### src/rtl/fetch_unit_if.sv
// fetch_unit_if
// Purpose: bundles the signals between the fetch stage, instruction memory,
// the control unit and the downstream decode stage.
// Ports (no direct ports; signals grouped by modport):
//   master (fetch_unit side):
//     out: imemReq, imemAddr[31:0], instrValid, instr[31:0], instrPc[31:0],
//          instrPcPlus4[31:0], op[6:0], funct3[2:0], funct7
//     in:  imemGnt, imemRvalid, imemRdata[31:0], redirect, redirectPc[31:0],
//          instrReady
//   slave (environment side): the same signals with directions reversed.
interface fetch_unit_if;
  logic        imemReq;
  logic [31:0] imemAddr;
  logic        imemGnt;
  logic        imemRvalid;
  logic [31:0] imemRdata;
  logic        redirect;
  logic [31:0] redirectPc;
  logic        instrValid;
  logic        instrReady;
  logic [31:0] instr;
  logic [31:0] instrPc;
  logic [31:0] instrPcPlus4;
  logic [6:0]  op;
  logic [2:0]  funct3;
  logic        funct7;

  modport master (
    output imemReq, imemAddr, instrValid, instr, instrPc, instrPcPlus4,
           op, funct3, funct7,
    input  imemGnt, imemRvalid, imemRdata, redirect, redirectPc, instrReady
  );

  modport slave (
    input  imemReq, imemAddr, instrValid, instr, instrPc, instrPcPlus4,
           op, funct3, funct7,
    output imemGnt, imemRvalid, imemRdata, redirect, redirectPc, instrReady
  );
endinterface

### src/rtl/fetch_unit.sv
// fetch_unit
// Purpose: instruction fetch stage. Owns the PC, issues variable-latency
// requests to instruction memory, buffers returned words in a small in-order
// FIFO and hands them to decode over a valid/ready handshake. A redirect
// (taken branch/jump) squashes everything fetched down the wrong path.
// Ports:
//   clk    in  rising-edge clock
//   rst_n  in  asynchronous active-low reset
//   bus    fetch_unit_if.master: imem request/grant/response, redirect,
//          and the decoded head-of-buffer outputs
// Parameters:
//   RESET_PC  first PC fetched after reset
//   DEPTH     buffer entries; also the cap on outstanding + buffered words
module fetch_unit #(
  parameter logic [31:0] RESET_PC = 32'h0000_0000,
  parameter int          DEPTH    = 2
) (
  input logic           clk,
  input logic           rst_n,
  fetch_unit_if.master  bus
);

  localparam int                CNT_W   = $clog2(DEPTH + 1);
  localparam logic [CNT_W-1:0]  DEPTH_C = CNT_W'(DEPTH);

  logic [31:0]      pc;
  logic [CNT_W-1:0] outstanding;
  logic [CNT_W-1:0] discard;
  logic [CNT_W-1:0] occupancy;

  // Entry 0 is always the head in both shift-style queues.
  logic [31:0] fifo_instr    [DEPTH];
  logic [31:0] fifo_pc       [DEPTH];
  logic [31:0] inflight_addr [DEPTH];

  logic             credit_ok;
  logic             grant;
  logic             rsp;
  logic             fifo_push;
  logic             fifo_pop;
  logic             head_valid;
  logic [31:0]      head_instr;
  logic [31:0]      head_pc;
  logic [31:0]      pc_next;
  logic [CNT_W-1:0] out_next;
  logic [CNT_W-1:0] disc_next;
  logic [CNT_W-1:0] occ_next;
  logic [CNT_W-1:0] fifo_wr_idx;
  logic [CNT_W-1:0] inflight_wr_idx;
  logic [CNT_W:0]   credit_used;

  // Credits count both in-flight and buffered words, so every response is
  // guaranteed a free buffer slot. rst_n gates the request so nothing is
  // issued while reset is held.
  assign credit_used = {1'b0, outstanding} + {1'b0, occupancy};
  assign credit_ok   = credit_used < {1'b0, DEPTH_C};
  assign bus.imemReq  = credit_ok & ~bus.redirect & rst_n;
  assign bus.imemAddr = pc;

  assign grant      = bus.imemReq & bus.imemGnt;
  assign rsp        = bus.imemRvalid & (outstanding != '0);
  assign head_valid = (occupancy != '0);
  assign fifo_pop   = head_valid & bus.instrReady;
  // A response is kept only if it is not wrong-path and no redirect is
  // happening this cycle.
  assign fifo_push  = rsp & (discard == '0) & ~bus.redirect;

  assign fifo_wr_idx     = occupancy - CNT_W'(fifo_pop);
  assign inflight_wr_idx = outstanding - CNT_W'(rsp);

  // Next-state counters. On redirect every request still outstanding after
  // this cycle's accounting belongs to the wrong path, which also covers any
  // discards already pending.
  always_comb begin
    out_next  = outstanding + CNT_W'(grant) - CNT_W'(rsp);
    disc_next = discard;
    occ_next  = occupancy + CNT_W'(fifo_push) - CNT_W'(fifo_pop);
    pc_next   = pc;
    if (grant) begin
      pc_next = pc + 32'd4;
    end
    if (rsp && (discard != '0)) begin
      disc_next = discard - CNT_W'(1);
    end
    if (bus.redirect) begin
      disc_next = out_next;
      occ_next  = '0;
      pc_next   = bus.redirectPc & 32'hFFFF_FFFC;
    end
  end

  // State registers and the two shift queues. A pop shifts entries toward
  // the head; a push lands just behind the last surviving entry, so a
  // simultaneous push and pop keeps order and occupancy.
  always_ff @(posedge clk or negedge rst_n) begin
    if (!rst_n) begin
      pc          <= RESET_PC;
      outstanding <= '0;
      discard     <= '0;
      occupancy   <= '0;
      for (int i = 0; i < DEPTH; i++) begin
        fifo_instr[i]    <= '0;
        fifo_pc[i]       <= '0;
        inflight_addr[i] <= '0;
      end
    end else begin
      pc          <= pc_next;
      outstanding <= out_next;
      discard     <= disc_next;
      occupancy   <= occ_next;
      if (rsp) begin
        for (int i = 0; i < DEPTH - 1; i++) begin
          inflight_addr[i] <= inflight_addr[i+1];
        end
      end
      if (grant) begin
        for (int i = 0; i < DEPTH; i++) begin
          if (CNT_W'(i) == inflight_wr_idx) begin
            inflight_addr[i] <= pc;
          end
        end
      end
      if (fifo_pop) begin
        for (int i = 0; i < DEPTH - 1; i++) begin
          fifo_instr[i] <= fifo_instr[i+1];
          fifo_pc[i]    <= fifo_pc[i+1];
        end
      end
      if (fifo_push) begin
        for (int i = 0; i < DEPTH; i++) begin
          if (CNT_W'(i) == fifo_wr_idx) begin
            fifo_instr[i] <= bus.imemRdata;
            fifo_pc[i]    <= inflight_addr[0];
          end
        end
      end
    end
  end

  // Stale buffer contents are masked so every data output reads 0 when empty.
  assign head_instr = head_valid ? fifo_instr[0] : 32'h0;
  assign head_pc    = head_valid ? fifo_pc[0]    : 32'h0;

  assign bus.instrValid   = head_valid;
  assign bus.instr        = head_instr;
  assign bus.instrPc      = head_pc;
  assign bus.instrPcPlus4 = head_valid ? head_pc + 32'd4 : 32'h0;
  assign bus.op           = head_instr[6:0];
  assign bus.funct3       = head_instr[14:12];
  assign bus.funct7       = head_instr[30];

  counters_bounded: assert property (@(posedge clk) disable iff (!rst_n)
    (outstanding <= DEPTH_C) && (discard <= outstanding) &&
    (occupancy <= DEPTH_C) && (credit_used <= {1'b0, DEPTH_C}));

endmodule

### src/flat_wrapper.sv
// flat-port wrapper written by rule: the top's interface ports become plain ports
module fetch_unit_flat 
#(
  parameter logic [31:0] RESET_PC = 32'h0000_0000,
  parameter int          DEPTH    = 2
)
  (clk, rst_n, bus_imemReq, bus_imemAddr, bus_instrValid, bus_instr, bus_instrPc, bus_instrPcPlus4, bus_op, bus_funct3, bus_funct7, bus_imemGnt, bus_imemRvalid, bus_imemRdata, bus_redirect, bus_redirectPc, bus_instrReady);
  fetch_unit_if bus_i ();
  input logic clk;
  input logic rst_n;
  output wire logic [$bits(bus_i.imemReq)-1:0] bus_imemReq;
  output wire logic [$bits(bus_i.imemAddr)-1:0] bus_imemAddr;
  output wire logic [$bits(bus_i.instrValid)-1:0] bus_instrValid;
  output wire logic [$bits(bus_i.instr)-1:0] bus_instr;
  output wire logic [$bits(bus_i.instrPc)-1:0] bus_instrPc;
  output wire logic [$bits(bus_i.instrPcPlus4)-1:0] bus_instrPcPlus4;
  output wire logic [$bits(bus_i.op)-1:0] bus_op;
  output wire logic [$bits(bus_i.funct3)-1:0] bus_funct3;
  output wire logic [$bits(bus_i.funct7)-1:0] bus_funct7;
  input wire logic [$bits(bus_i.imemGnt)-1:0] bus_imemGnt;
  input wire logic [$bits(bus_i.imemRvalid)-1:0] bus_imemRvalid;
  input wire logic [$bits(bus_i.imemRdata)-1:0] bus_imemRdata;
  input wire logic [$bits(bus_i.redirect)-1:0] bus_redirect;
  input wire logic [$bits(bus_i.redirectPc)-1:0] bus_redirectPc;
  input wire logic [$bits(bus_i.instrReady)-1:0] bus_instrReady;
  assign bus_imemReq = bus_i.imemReq;
  assign bus_imemAddr = bus_i.imemAddr;
  assign bus_instrValid = bus_i.instrValid;
  assign bus_instr = bus_i.instr;
  assign bus_instrPc = bus_i.instrPc;
  assign bus_instrPcPlus4 = bus_i.instrPcPlus4;
  assign bus_op = bus_i.op;
  assign bus_funct3 = bus_i.funct3;
  assign bus_funct7 = bus_i.funct7;
  assign bus_i.imemGnt = bus_imemGnt;
  assign bus_i.imemRvalid = bus_imemRvalid;
  assign bus_i.imemRdata = bus_imemRdata;
  assign bus_i.redirect = bus_redirect;
  assign bus_i.redirectPc = bus_redirectPc;
  assign bus_i.instrReady = bus_instrReady;
  fetch_unit #(.RESET_PC(RESET_PC), .DEPTH(DEPTH)) u_core (.clk(clk), .rst_n(rst_n), .bus(bus_i));
endmodule
### config.mk
export PLATFORM = asap7
export DESIGN_NAME = fetch_unit_flat
export DESIGN_NICKNAME = d
export VERILOG_FILES = /design/src/rtl/fetch_unit_if.sv /design/src/rtl/fetch_unit.sv /design/src/flat_wrapper.sv
export SDC_FILE = /design/constraint.sdc
export NUM_CORES = 1
export LEC_CHECK = 0
export BUFFER_PORTS_ARGS = -buffer_cell BUFx4_ASAP7_75t_R
export CAP_MARGIN = 20
export CORE_MARGIN = 2
export CORE_UTILIZATION = 59
export CORNER = TC
export CTS_BUF_LIST = BUFx4_ASAP7_75t_R
export DETAILED_ROUTE_END_ITERATION = 16
export GPL_TIMING_DRIVEN = 0
export PLACE_DENSITY = 0.83
export SLEW_MARGIN = 10
export SYNTH_ARGS = -nofsm -noshare
export SYNTH_HDL_FRONTEND = slang
export SYNTH_SLANG_ARGS = --single-unit
### constraint.sdc
# times in ps, capacitances in fF
create_clock -name clk -period 460 [get_ports clk]
set_clock_uncertainty 20 [all_clocks]
set_input_delay 0 -clock clk [delete_from_list [all_inputs] [get_ports clk]]
set_output_delay 0 -clock clk [all_outputs]
set_load 3 [all_outputs]
# Word-level counts from Yosys, hierarchy flattened
# Cells that the tools add are included.
[totals]
reg_bits = 230
[classes]
n_addsub = 10
order_cmp = 1
n_eq_ne = 2
n_mux = 20
n_bitwise = 8
reduce_logical = 11
[op_table]
columns = ["cell", "count"]
rows = [
  ["two-way mux 32 bit", 14],
  ["two-way mux 64 bit", 3],
  ["adder 32 x 3 -> 32 bit, second input constant", 2],
  ["nonzero test 2 bit", 5],
  ["subtractor 2 x 1 -> 2 bit", 4],
  ["bitwise AND 1 bit", 7],
  ["logical NOT 2 bit", 3],
  ["two-way mux 2 bit", 3],
  ["adder 2 x 1 -> 2 bit", 2],
  ["== test 1 x 2 -> 1 bit, first input constant", 2],
  ["AND reduction 2 bit", 2],
  ["adder 2 x 2 -> 3 bit", 1],
  ["less-than comparator 3 x 2 -> 1 bit, second input constant", 1],
  ["subtractor 2 x 1 -> 2 bit, second input constant", 1],
  ["logical AND 1 bit", 1],
  ["inverter 1 bit", 1],
]

# Depth between registers and ports, before layout
# Gate-level depths: netlist of the first run.
[depth]
ltp_word = 8
ltp_mapped = 8
mapped_depth_nobuf = 6

# Worst setup path before layout of the first run
# No wires, ideal clock.
[synth_timing]
path_type = "register to output"
start = "register u_core.fifo_pc[34] in the netlist's numbering"
end = "output bus_instrPcPlus4[28]"
arrival_time_ps = 316.0
required_ps = 440.0
setup_slack_ps = 124.0
stages_incl_launch_ff = 6
path_buffers = 0
path_cell_list = "DFFASRHQNx1 -> OR3x2 -> OR5x2 -> OR3x2 -> OR4x1 -> XNOR2x1"
[synth_between]
elab_chain_len = 3
[synth_rtl]
columns = ["element", "line_no", "text"]
rows = [
  ["start: declaration", "fetch_unit.sv:33", "logic [31:0] fifo_pc [DEPTH];"],
  ["start signal: indexed assignment", "fetch_unit.sv:126", "fifo_pc[i] <= fifo_pc[i+1];"],
  ["start signal: indexed assignment", "fetch_unit.sv:133", "fifo_pc[i] <= inflight_addr[0];"],
  ["two-way mux 32 bit", "fetch_unit.sv:142", "assign head_pc = head_valid ? fifo_pc[0] : 32'h0;"],
  ["adder 32 x 3 -> 32 bit", "fetch_unit.sv:147", "assign bus.instrPcPlus4 = head_valid ? head_pc + 32'd4 : 32'h0;"],
  ["two-way mux 32 bit", "fetch_unit.sv:147", ""],
  ["end: declaration", "flat_wrapper.sv:16", "output wire logic [$bits(bus_i.instrPcPlus4)-1:0] bus_instrPcPlus4;"],
]
# Every way passes these cells.

# Final worst setup path of the first run
[layout_timing]
start = "register u_core.occupancy[1]"
end = "output bus_instrPcPlus4[28]"
[layout_between]
elab_chain_len = 4
[layout_rtl]
columns = ["element", "line_no", "text"]
rows = [
  ["start: declaration", "fetch_unit.sv:29", "logic [CNT_W-1:0] occupancy;"],
  ["start signal: assignment", "fetch_unit.sv:110", "occupancy <= occ_next;"],
  ["nonzero test 2 bit (*)", "fetch_unit.sv:62", "assign head_valid = (occupancy != '0);"],
  ["two-way mux 32 bit", "fetch_unit.sv:142", ""],
  ["adder 32 x 3 -> 32 bit", "fetch_unit.sv:147", ""],
  ["two-way mux 32 bit (*)", "fetch_unit.sv:147", ""],
]
# Every way passes the cells marked *; elsewhere a longest branch is shown, timed or not.

==> results.md, run 1 <==
- The number of setup violations in the final report is 0.
- The achievable frequency is 2227 MHz.
- The most used flip-flop cell after synthesis is DFFASRHQNx1.
- The critical path in this run is classified as reg -> out.
- The relative slew slack is 57.31%.
- The type of destination of the critical path is an output pin.
- The effective utilization at floorplan is 60.75%.
- The clock tree from TritonCTS is built.
- The number of hold-slack violations in the final timing report is 0.
- Summing the areas of all compound-gate instances in the mapped netlist gives between 20 and 30% of the synthesized area.
- After synthesis, the largest area contributor takes up 47.20% of total cell area.
- The maximum number of pins on one net before global-route repair is 98.
- The peak supply drop is 4.212 mV.
- The relative contribution of the clock network to total power is 21.3%.
- The part of the total power dissipated in sequential elements is 41.9%.
- For this design the total switching power over the nets is ~0.67 mW.
- The number of search-and-repair iterations in the first detailed-routing pass is 4.
- Input and output buffers added on the ports amount to about 200.
- The source of the worst hold timing path is bus_imemGnt.
- At the pin with the least slew margin, the transition time is 136.6 ps.
- The reported max-cap violation count is 0.
- The basic-gate share of the synthesized area counting and, or, nand and nor cells is 18.36%.
- After clock tree synthesis, the clock-pin slew on the worst setup and hold paths is 19 ps.
- The total area inside the core boundary comes to 294.9 um^2.
- The count of nets left with antenna violations once routing finished came out at 0.
- The cell depth of the worst flop-to-flop path is 8.
- For this run, the slowest stage of the critical path takes 70 ps.
- The switching part of the total power is 31.97%.
- In this run the core area contains 63 standard-cell rows.
- The clock tree root buffer cell is BUFx4.
- In the routed design, unresolved DRC markers number 0.
- The number of warning messages in the yosys log is 1.
- Buffers inserted during clock tree synthesis total 39.
- The endpoint identified for the worst register-to-register timing path is u_core.fifo_instr[62].
- The cell type with the largest total area after synthesis is DFFASRHQNx1.
- The number of buffers and inverters on the critical path is 2.
- After synthesis, the most frequently instantiated cells are DFFASRHQNx1, AO21x1, INVx1, OA21x2, BUFx2.
- The power per cell area is between 8000 and 9000 nW/um^2.
- The count of antenna diodes in the layout is 0.
- The die is 21.42 um tall.
- The post-synthesis xor/xnor area fraction is 1.978%.
- The number of slew-limit violations in the final report came to 0.
- The worst path arrival time is 429 ps.
- The die covers 458.9 um^2.
- The setup check on the worst reg-to-reg path leaves a slack of between 40 and 50 ps.
- The largest delay contributor family on the critical path is simple AND/OR/NAND/NOR gates.
- The H-tree depth is 2.
- The routed length per placed instance is 2.369 um.
- The post-route minimum period is 449.0 ps.
- The total standard cell area after synthesis is between 150 and 200 um^2.
- The relative area change from synthesis to final layout is 38.75%.
- The final weighted congestion of routability-driven global placement is roughly 0.57.
- The instance count along the most critical hold path is 5.
- Clock latency on the worst-skew pair, taken at its later pin, is 95 ps.
- The signal on the critical path passes through BUFx6f, AND2x4, OR5x2, OR3x2, OR4x1, XNOR2x1, BUFx4.
- The largest family of logic cells by synthesized area is compound AO/OA/AOI/OAI gates.
- After layout, the worst setup slack is around 11 ps.
- In the post-synthesis netlist, the biggest area contributors are DFFASRHQNx1, AO21x1, AOI211x1.
- For this design, the slowest cell found on the critical path is OR5x2.
- In the final layout, the share of cells above drive strength 1 is 48.55%.
- The fill cell total of the finished layout is 1107.
- The adder-cell share of the synthesized area is 0%.
- The worst setup path is launched from a flop.
- The total internal power is 1.416 mW.
- For the worst setup path, the data required time is 440 ps.
- The distinct cell type count of the synthesized netlist is 39.
- The total wire length after detailed routing is 5271 um.
- The endpoint with the worst hold slack is u_core.outstanding[0].
- The final cycle utilization of the critical path is 97.61%.
- After routing, the total negative slack on setup checks comes to 0 ps.
- Counting along the longest clock path gives a buffer depth of 3.
- By instance count, the leading cell after synthesis is DFFASRHQNx1.
- The combined global-route utilization of all metal layers is 13.30%.
- From left edge to right edge, the die measures 21.42 um.
- The M2 layer wirelength in the final routing is 1582 um.
- The first-iteration detailed-routing DRC count is 451.
- The number of storage elements in the synthesis netlist is approximately 220.
- After detailed routing, the number of vias per cell comes to 7.252.
- Setup repair after global routing left no endpoint under its margin.
- The final global-route overflow total is 0.
- The M3 routed wirelength is 2607 um.
- The startpoint identified for the worst register-to-register timing path is u_core.outstanding[1].
- The average instance in the mapped netlist occupies 0.1462 um^2.
- The number of global-route vias before repair is 14510.
- Of the total power, combinational logic draws 36.8%.
- The net count of the finished layout is 2140.
- The routed layout has around 16000 vias.
- The reported leakage power is 201.5 nW.
- The final HPWL from detailed placement is approximately 3400 um.
- Counting flops with an async set or reset pin after synthesis yields a share of 100.0%.
- Summing the sequential cell areas from Yosys gives 47.20% of the chip area.
- The global-route wire length before repair is 7982 um.
- In this run the worst path has a maximum fanout of 8.
- The min-delay analysis places its worst path in the category in -> reg.
- The I/O pin total is ~210.
- The instance count of the mapped netlist is around 1200.
- Wire segments on M4 add up to 924 um in the final route.
- The total clock sinks is 223.
- The run finished with clean final reports.
- Timing analysis after detailed placement gives a worst setup slack of approximately 80 ps.
==> how the worst max path moves through the flow <==
stage	cells after the start	startpoint	slack, ps	to
2_1_floorplan	5	u_core.fifo_pc[34]	124	bus_instrPcPlus4[28]
3_3_place_gp	7	rst_n	-61	u_core.bus.imemAddr[24]
3_5_place_dp	7	u_core.outstanding[1]	80	u_core.fifo_instr[56]
4_1_cts	8	u_core.occupancy[1]	0.3	bus_instr[12]
5_1_grt	7	u_core.occupancy[1]	1	bus_instrPcPlus4[28]
6_report	7	u_core.occupancy[1]	11	bus_instrPcPlus4[28]
==> per-stage QoR <==
step	instance area, um^2	power (mW)	util (%)	hold slack, ps	std cells
2_1_floorplan	188.9	1.396	-	-41.16	1448
3_3_place_gp	213.3	1.508	72.33	11.80	1777
3_5_place_dp	214.2	1.523	72.65	-14.53	1779
4_1_cts	247.7	2.052	84.01	0.01094	2216
5_1_grt	248.5	2.139	84.29	0.2620	2225
6_report	248.5	2.082	84.29	3.229	2225
==> sequential cells by signal (all words and copies together) (netlist names) <==
signal                flops
u_core.occupancy          2
u_core.bus.imemAddr      30
u_core.fifo_instr        64
u_core.inflight_addr     61
u_core.discard            2
u_core.fifo_pc           62
u_core.outstanding        2
==> placed cells by master, fill, tap and decap left out, drive strengths merged <==
cell type and instances:
OR2 13, AO211 1, OA211 36, AOI21 2
OA21 104, TIELO 2, NAND2 73, TIEHI 223
AND5 4, AND4 7, NOR3 8, AO32 11
INV 119, AO222 1, AOI211 64, DFFASRHQN 223
OR5 10, NOR2 73, AO21 163, AO221 8
AO22 5, OR4 21, XNOR2 20, XOR2 2
AND3 8, AND2 77, AOI22 1, OAI21 7
OR3 65, BUF 748
==> repair_timing <==
action | CTS | global route
pin swaps | 1 | 1
setup buffers | 4 | 3
hold buffers | 364 | 7
endpoints found under the setup margin | 7 | 35
resized for setup | 0 | 5
endpoints found under the hold margin | 272 | 7
gates cloned | 0 | 0
==> power by group through the flow <==
stage,Combinational (mW),Clock (mW),Sequential (mW)
detailed placement,0.636,0,0.887
finish,0.766,0.443,0.872
CTS,0.746,0.438,0.867
global placement,0.623,0,0.885
floorplan,0.528,0,0.867
global route,0.799,0.462,0.879
==> final cells by class <==
class	instances	area, um^2	area share, %
plain buffers	108	8.354	3.362
multi-input cells	784	81.49	32.79
repair buffers	582	49.31	19.84
tie cells	225	9.842	3.960
clock inverters	12	0.6998	0.2816
inverters	107	4.695	1.889
well taps	126	3.674	1.478
flip-flops and latches	223	84.53	34.02
clock buffers	58	5.919	2.382
==> layer usage <==
layer  up-vias  GRT usage (%)  part of all wire (%)
M5           0          2.658                   3.0
M2        8534          28.78                    30
M6           0              0                     0
M7           -              0                     0
M3        1720          28.40                    49
M4         203          4.883                    18
M1        5679              -                     -
==> tightest hold or removal path: cells and delay by family <==
family,cells,cell delay (ps)
buffers and inverters,3,72
AND/OR/NAND/NOR,1,24
XOR/XNOR,1,34
==> cells by family (layout without fill, tap and decap cells) <==
| logic type | count (synthesis) | after routing |
|---|---|---|
| compound gates | 403 | 403 |
| simple gates | 359 | 359 |
| flops | 223 | 223 |
| buf+inv | 216 | 867 |
| xor+xnor | 22 | 22 |
| other cells | 2 | 225 |
(Power assumes the default switching activity.)
==> run 2: changes to the inputs <==
- CELL_PAD_IN_SITES_DETAIL_PLACEMENT: unset -> 0
- CELL_PAD_IN_SITES_GLOBAL_PLACEMENT: unset -> 1
- CORE_UTILIZATION: 59 -> 48
- PLACE_DENSITY: 0.83 -> unset
- PLACE_DENSITY_LB_ADDON: unset -> 0.1
==> run 2 against run 1 <==
Via count down 6.4%. Sequential share of layout area is 0.19 points lower. Cell area up 0.56%. Non-clock buffer count grew 9. Hold slack improved by 2.1 ps. First-iteration DRC count fell by 47%. Final cell count increased by 0.85%. Setup slack improved by 3.8 ps. Register-to-register slack improved by 11 ps. Clock-buffer cell count is 4 higher. Combinational power shrank 0.7%. Die area rose by 18%. Largest cell class unchanged.
==> results.md, run 2 (synthesized netlist as in run 1, its figures left out) <==
- The top cell types in the final layout, fill and taps aside, are BUFx2, BUFx4, DFFASRHQNx1, TIEHIx1, AO21x1.
- The number of port buffers is 203.
- The reported leakage power is 202.9 nW.
- The via count of the routed design is 15100.
- The min-delay analysis places its worst path in the category in -> reg.
- The count of antenna diodes in the layout is 0.
- The switching part of the total power is a little under a third.
- In this run, CTS created clock tree buffers numbering 41.
- TritonCTS built the clock tree.
- The number of hold-slack violations in the final timing report came to 0.
- In the global route stage, overall resource usage came out at 10.83%.
- The setup check on the worst reg-to-reg path leaves a slack of 55 ps.
- The maximum buffer depth of the clock tree is 3.
- The register ranked first by flip-flop count is u_core.fifo_instr.
- CTS saw about 220 sinks.
- The clock latency reported for the late side of the worst-skew pair is 93 ps.
- The number of search-and-repair iterations in the first detailed-routing pass is 4.
- The standard-cell row count is 70.
- On the critical path, the stage with the largest delay is an instance of DFFASRHQNx1.
- The peak supply drop is about 2.1 mV.
- The first-iteration detailed-routing DRC count is 241.
- After legalization and detailed placement, the total HPWL measured 3513 um.
- The type of destination of the critical path is an output pin.
- The area growth from synthesis to layout is 39.52%.
- The worst hold path terminates at u_core.bus.imemAddr[31].
- The number of placed instances, taps included, is around 1800.
- The most numerous cell type found on the critical path is OR3x1.
- Wires add up to 4965 um.
- The power per cell area is 8298 nW/um^2.
- The startpoint identified for the worst hold timing path is bus_redirectPc[31].
- The final cycle utilization of the critical path is 96.79%.
- The number of slew-limit violations in the final report was 0.
- The effective utilization at floorplan is 49.30%.
- The worst flop-to-flop path endpoint is u_core.fifo_instr[57].
- The startpoint of the lowest-slack register-to-register path is u_core.outstanding[0].
- The placed standard-cell area is 215.1 um^2.
- The first global-routing pass estimated 7612 um of wire.
- The relative contribution of the clock network to total power is between 20% and 30%.
- The transition time at the pin with the least slew margin is 142.2 ps.
- The area inside the core boundary is 363.3 um^2.
- The share of cells above drive strength 1 is 48.62%.
- The maximum fanout encountered on the critical timing path is 9.
- The data required time at the worst endpoint is 440 ps.
- The number of flip-flops in the largest register is 64.
- The clock tree root buffer cell is BUFx4.
- Along the worst hold path, the cell count comes to 7.
- Using the TritonRoute via totals, the vias-per-cell ratio works out to 6.730.
- In the final design database the tool counted 2151 nets.
- The final weighted congestion of routability-driven global placement is 0.5786.
- Walking the worst path, the cells encountered are BUFx6f, BUFx3, AO21x1, OR3x1, OR4x1, OR3x1, XNOR2x2, BUFx4.
- The total negative setup slack is 0 ps.
- The cell depth of the worst flop-to-flop path is 8.
- The largest registers in the layout are u_core.fifo_instr x64, u_core.fifo_pc x62, u_core.inflight_addr x61.
- The register clock-pin slew on the reported worst setup and hold paths is 19 ps.
- From bottom edge to top edge, the die measures 23.32 um.
- Data arrives at the worst endpoint at between 400 and 500 ps.
- For this run, the top clock speed supported by timing is 2246 MHz.
- In this run the power spent charging and discharging nets is 0.6398 mW.
- Setup repair after global routing left no endpoint under its margin.
- The highest cell delay on the worst timing path is 67 ps.
- The DRC violation count after routing is 0.
- Setup violations remaining at the end of the flow were counted as 0.
- The flow ran to the end, and the final reports show no timing, DRC or antenna violations.
- The die covers 543.7 um^2.
- The clock period could shrink to 445.2 ps.
- The internal portion of the total power is 1.434 mW.
- The part of the total power dissipated in sequential elements is between 40% and 50%.
- The width of the die is 23.32 um.
- For this run, the number of standard cells in the final layout without fillers is 2244.
- The library cell used most frequently in the layout, excluding fill and tap cells, is BUFx2.
- The maximum number of pins on one net before global-route repair is 70.
- The sequential cells in the finished layout cover a total of between 80 and 90 um^2.
- Per report_power, the combinational group accounts for around 37% of the total.
- The multi-input combinational cells in the finished layout cover a total of 81.47 um^2.
- Headroom to the max-slew limit came out at a little under three fifths.
- The detail route stage leaves a number of antenna-violating nets equal to 0.
- The cell area after layout is 249.9 um^2.
- Dividing the detail-routed wire length by the instance count gives 2.213 um.
- Fill cells in the final layout number around 1900.
- The final global-route overflow total is 0.
- The utilization after layout is 68.78%.
- The final total power is 2.074 mW.
- The number of global-route vias before repair came to 13960.
- The H-tree was split into 2 levels.
- Across the run, the number of max-cap violations was 0.
- The kind of critical path is reg -> out.
- Pin placement for this block handled ~210 I/O pins.
- The worst setup path is launched from a flop.
run 2: cell type report:
class	count	area share (%)
Tap cell	140	1.634
Tie cell	225	3.938
Multi-Input combinational cell	784	32.60
Inverter	107	1.879
Clock inverter	4	0.09335
Buffer	109	3.366
Timing Repair Buffer	590	20.13
Clock buffer	62	2.532
Sequential cell	223	33.83
run 2: how the worst max path moves through the flow:
stage,end,slack [ps],start,cells past startpoint
after floorplan,bus_instrPcPlus4[28],124,u_core.fifo_pc[34],5
after global placement,u_core.bus.imemAddr[24],-42,rst_n,7
after detailed placement,bus_instrPcPlus4[28],77,u_core.fifo_pc[34],6
after CTS,bus_instrPcPlus4[28],-0.2,u_core.fifo_pc[36],6
after global routing,bus_instrPcPlus4[31],0.2,u_core.occupancy[1],8
final,bus_instrPcPlus4[31],15,u_core.occupancy[1],8
run 2: per-layer routing:
| layer | part of all wire, % | routed length [um] | vias to the layer above | global-route usage, % |
|---|---|---|---|---|
| M7 | 0 | 0 | - | 0 |
| M6 | 0 | 0 | 2 | 0 |
| M5 | 3.1 | 153 | 2 | 2.155 |
| M4 | 12 | 615 | 167 | 3.674 |
| M3 | 49 | 2446 | 1043 | 22.80 |
| M2 | 35 | 1750 | 8194 | 24.07 |
| M1 | - | - | 5694 | - |
run 2: stage by stage:
step	setup slack [ps]	hold WS [ps]
global placement	-42.33	10.49
CTS	-0.2475	0.02350
floorplan	124.0	-41.16
global route	0.2488	0.1030
detailed placement	77.26	-15.41
finish	14.77	5.281
run 2: power by group through the flow:
stage               sequential [mW]  combinational, mW  clock [mW]
global route                  0.877              0.801       0.469
global placement              0.885              0.629           0
CTS                           0.869              0.746       0.447
finish                        0.868              0.761       0.445
floorplan                     0.867              0.528           0
detailed placement            0.886              0.639           0
run 2: timing repair:
item                                    in CTS  in global routing
resized for setup                            2                  2
endpoints found under the hold margin      338                  7
endpoints found under the setup margin      11                 11
pin swaps                                    2                  3
hold buffers                               368                  7
setup buffers                                3                  6
run 2: worst max-delay path, delay by kind of cell, from the launching register on:
family | cells | cell delay (ps)
and+or+nand+nor | 3 | 124
xor gates and xnor gates | 1 | 30
DFF | 1 | 67
AOI/OAI and AO/OA | 1 | 34
buffers and inverters | 3 | 76
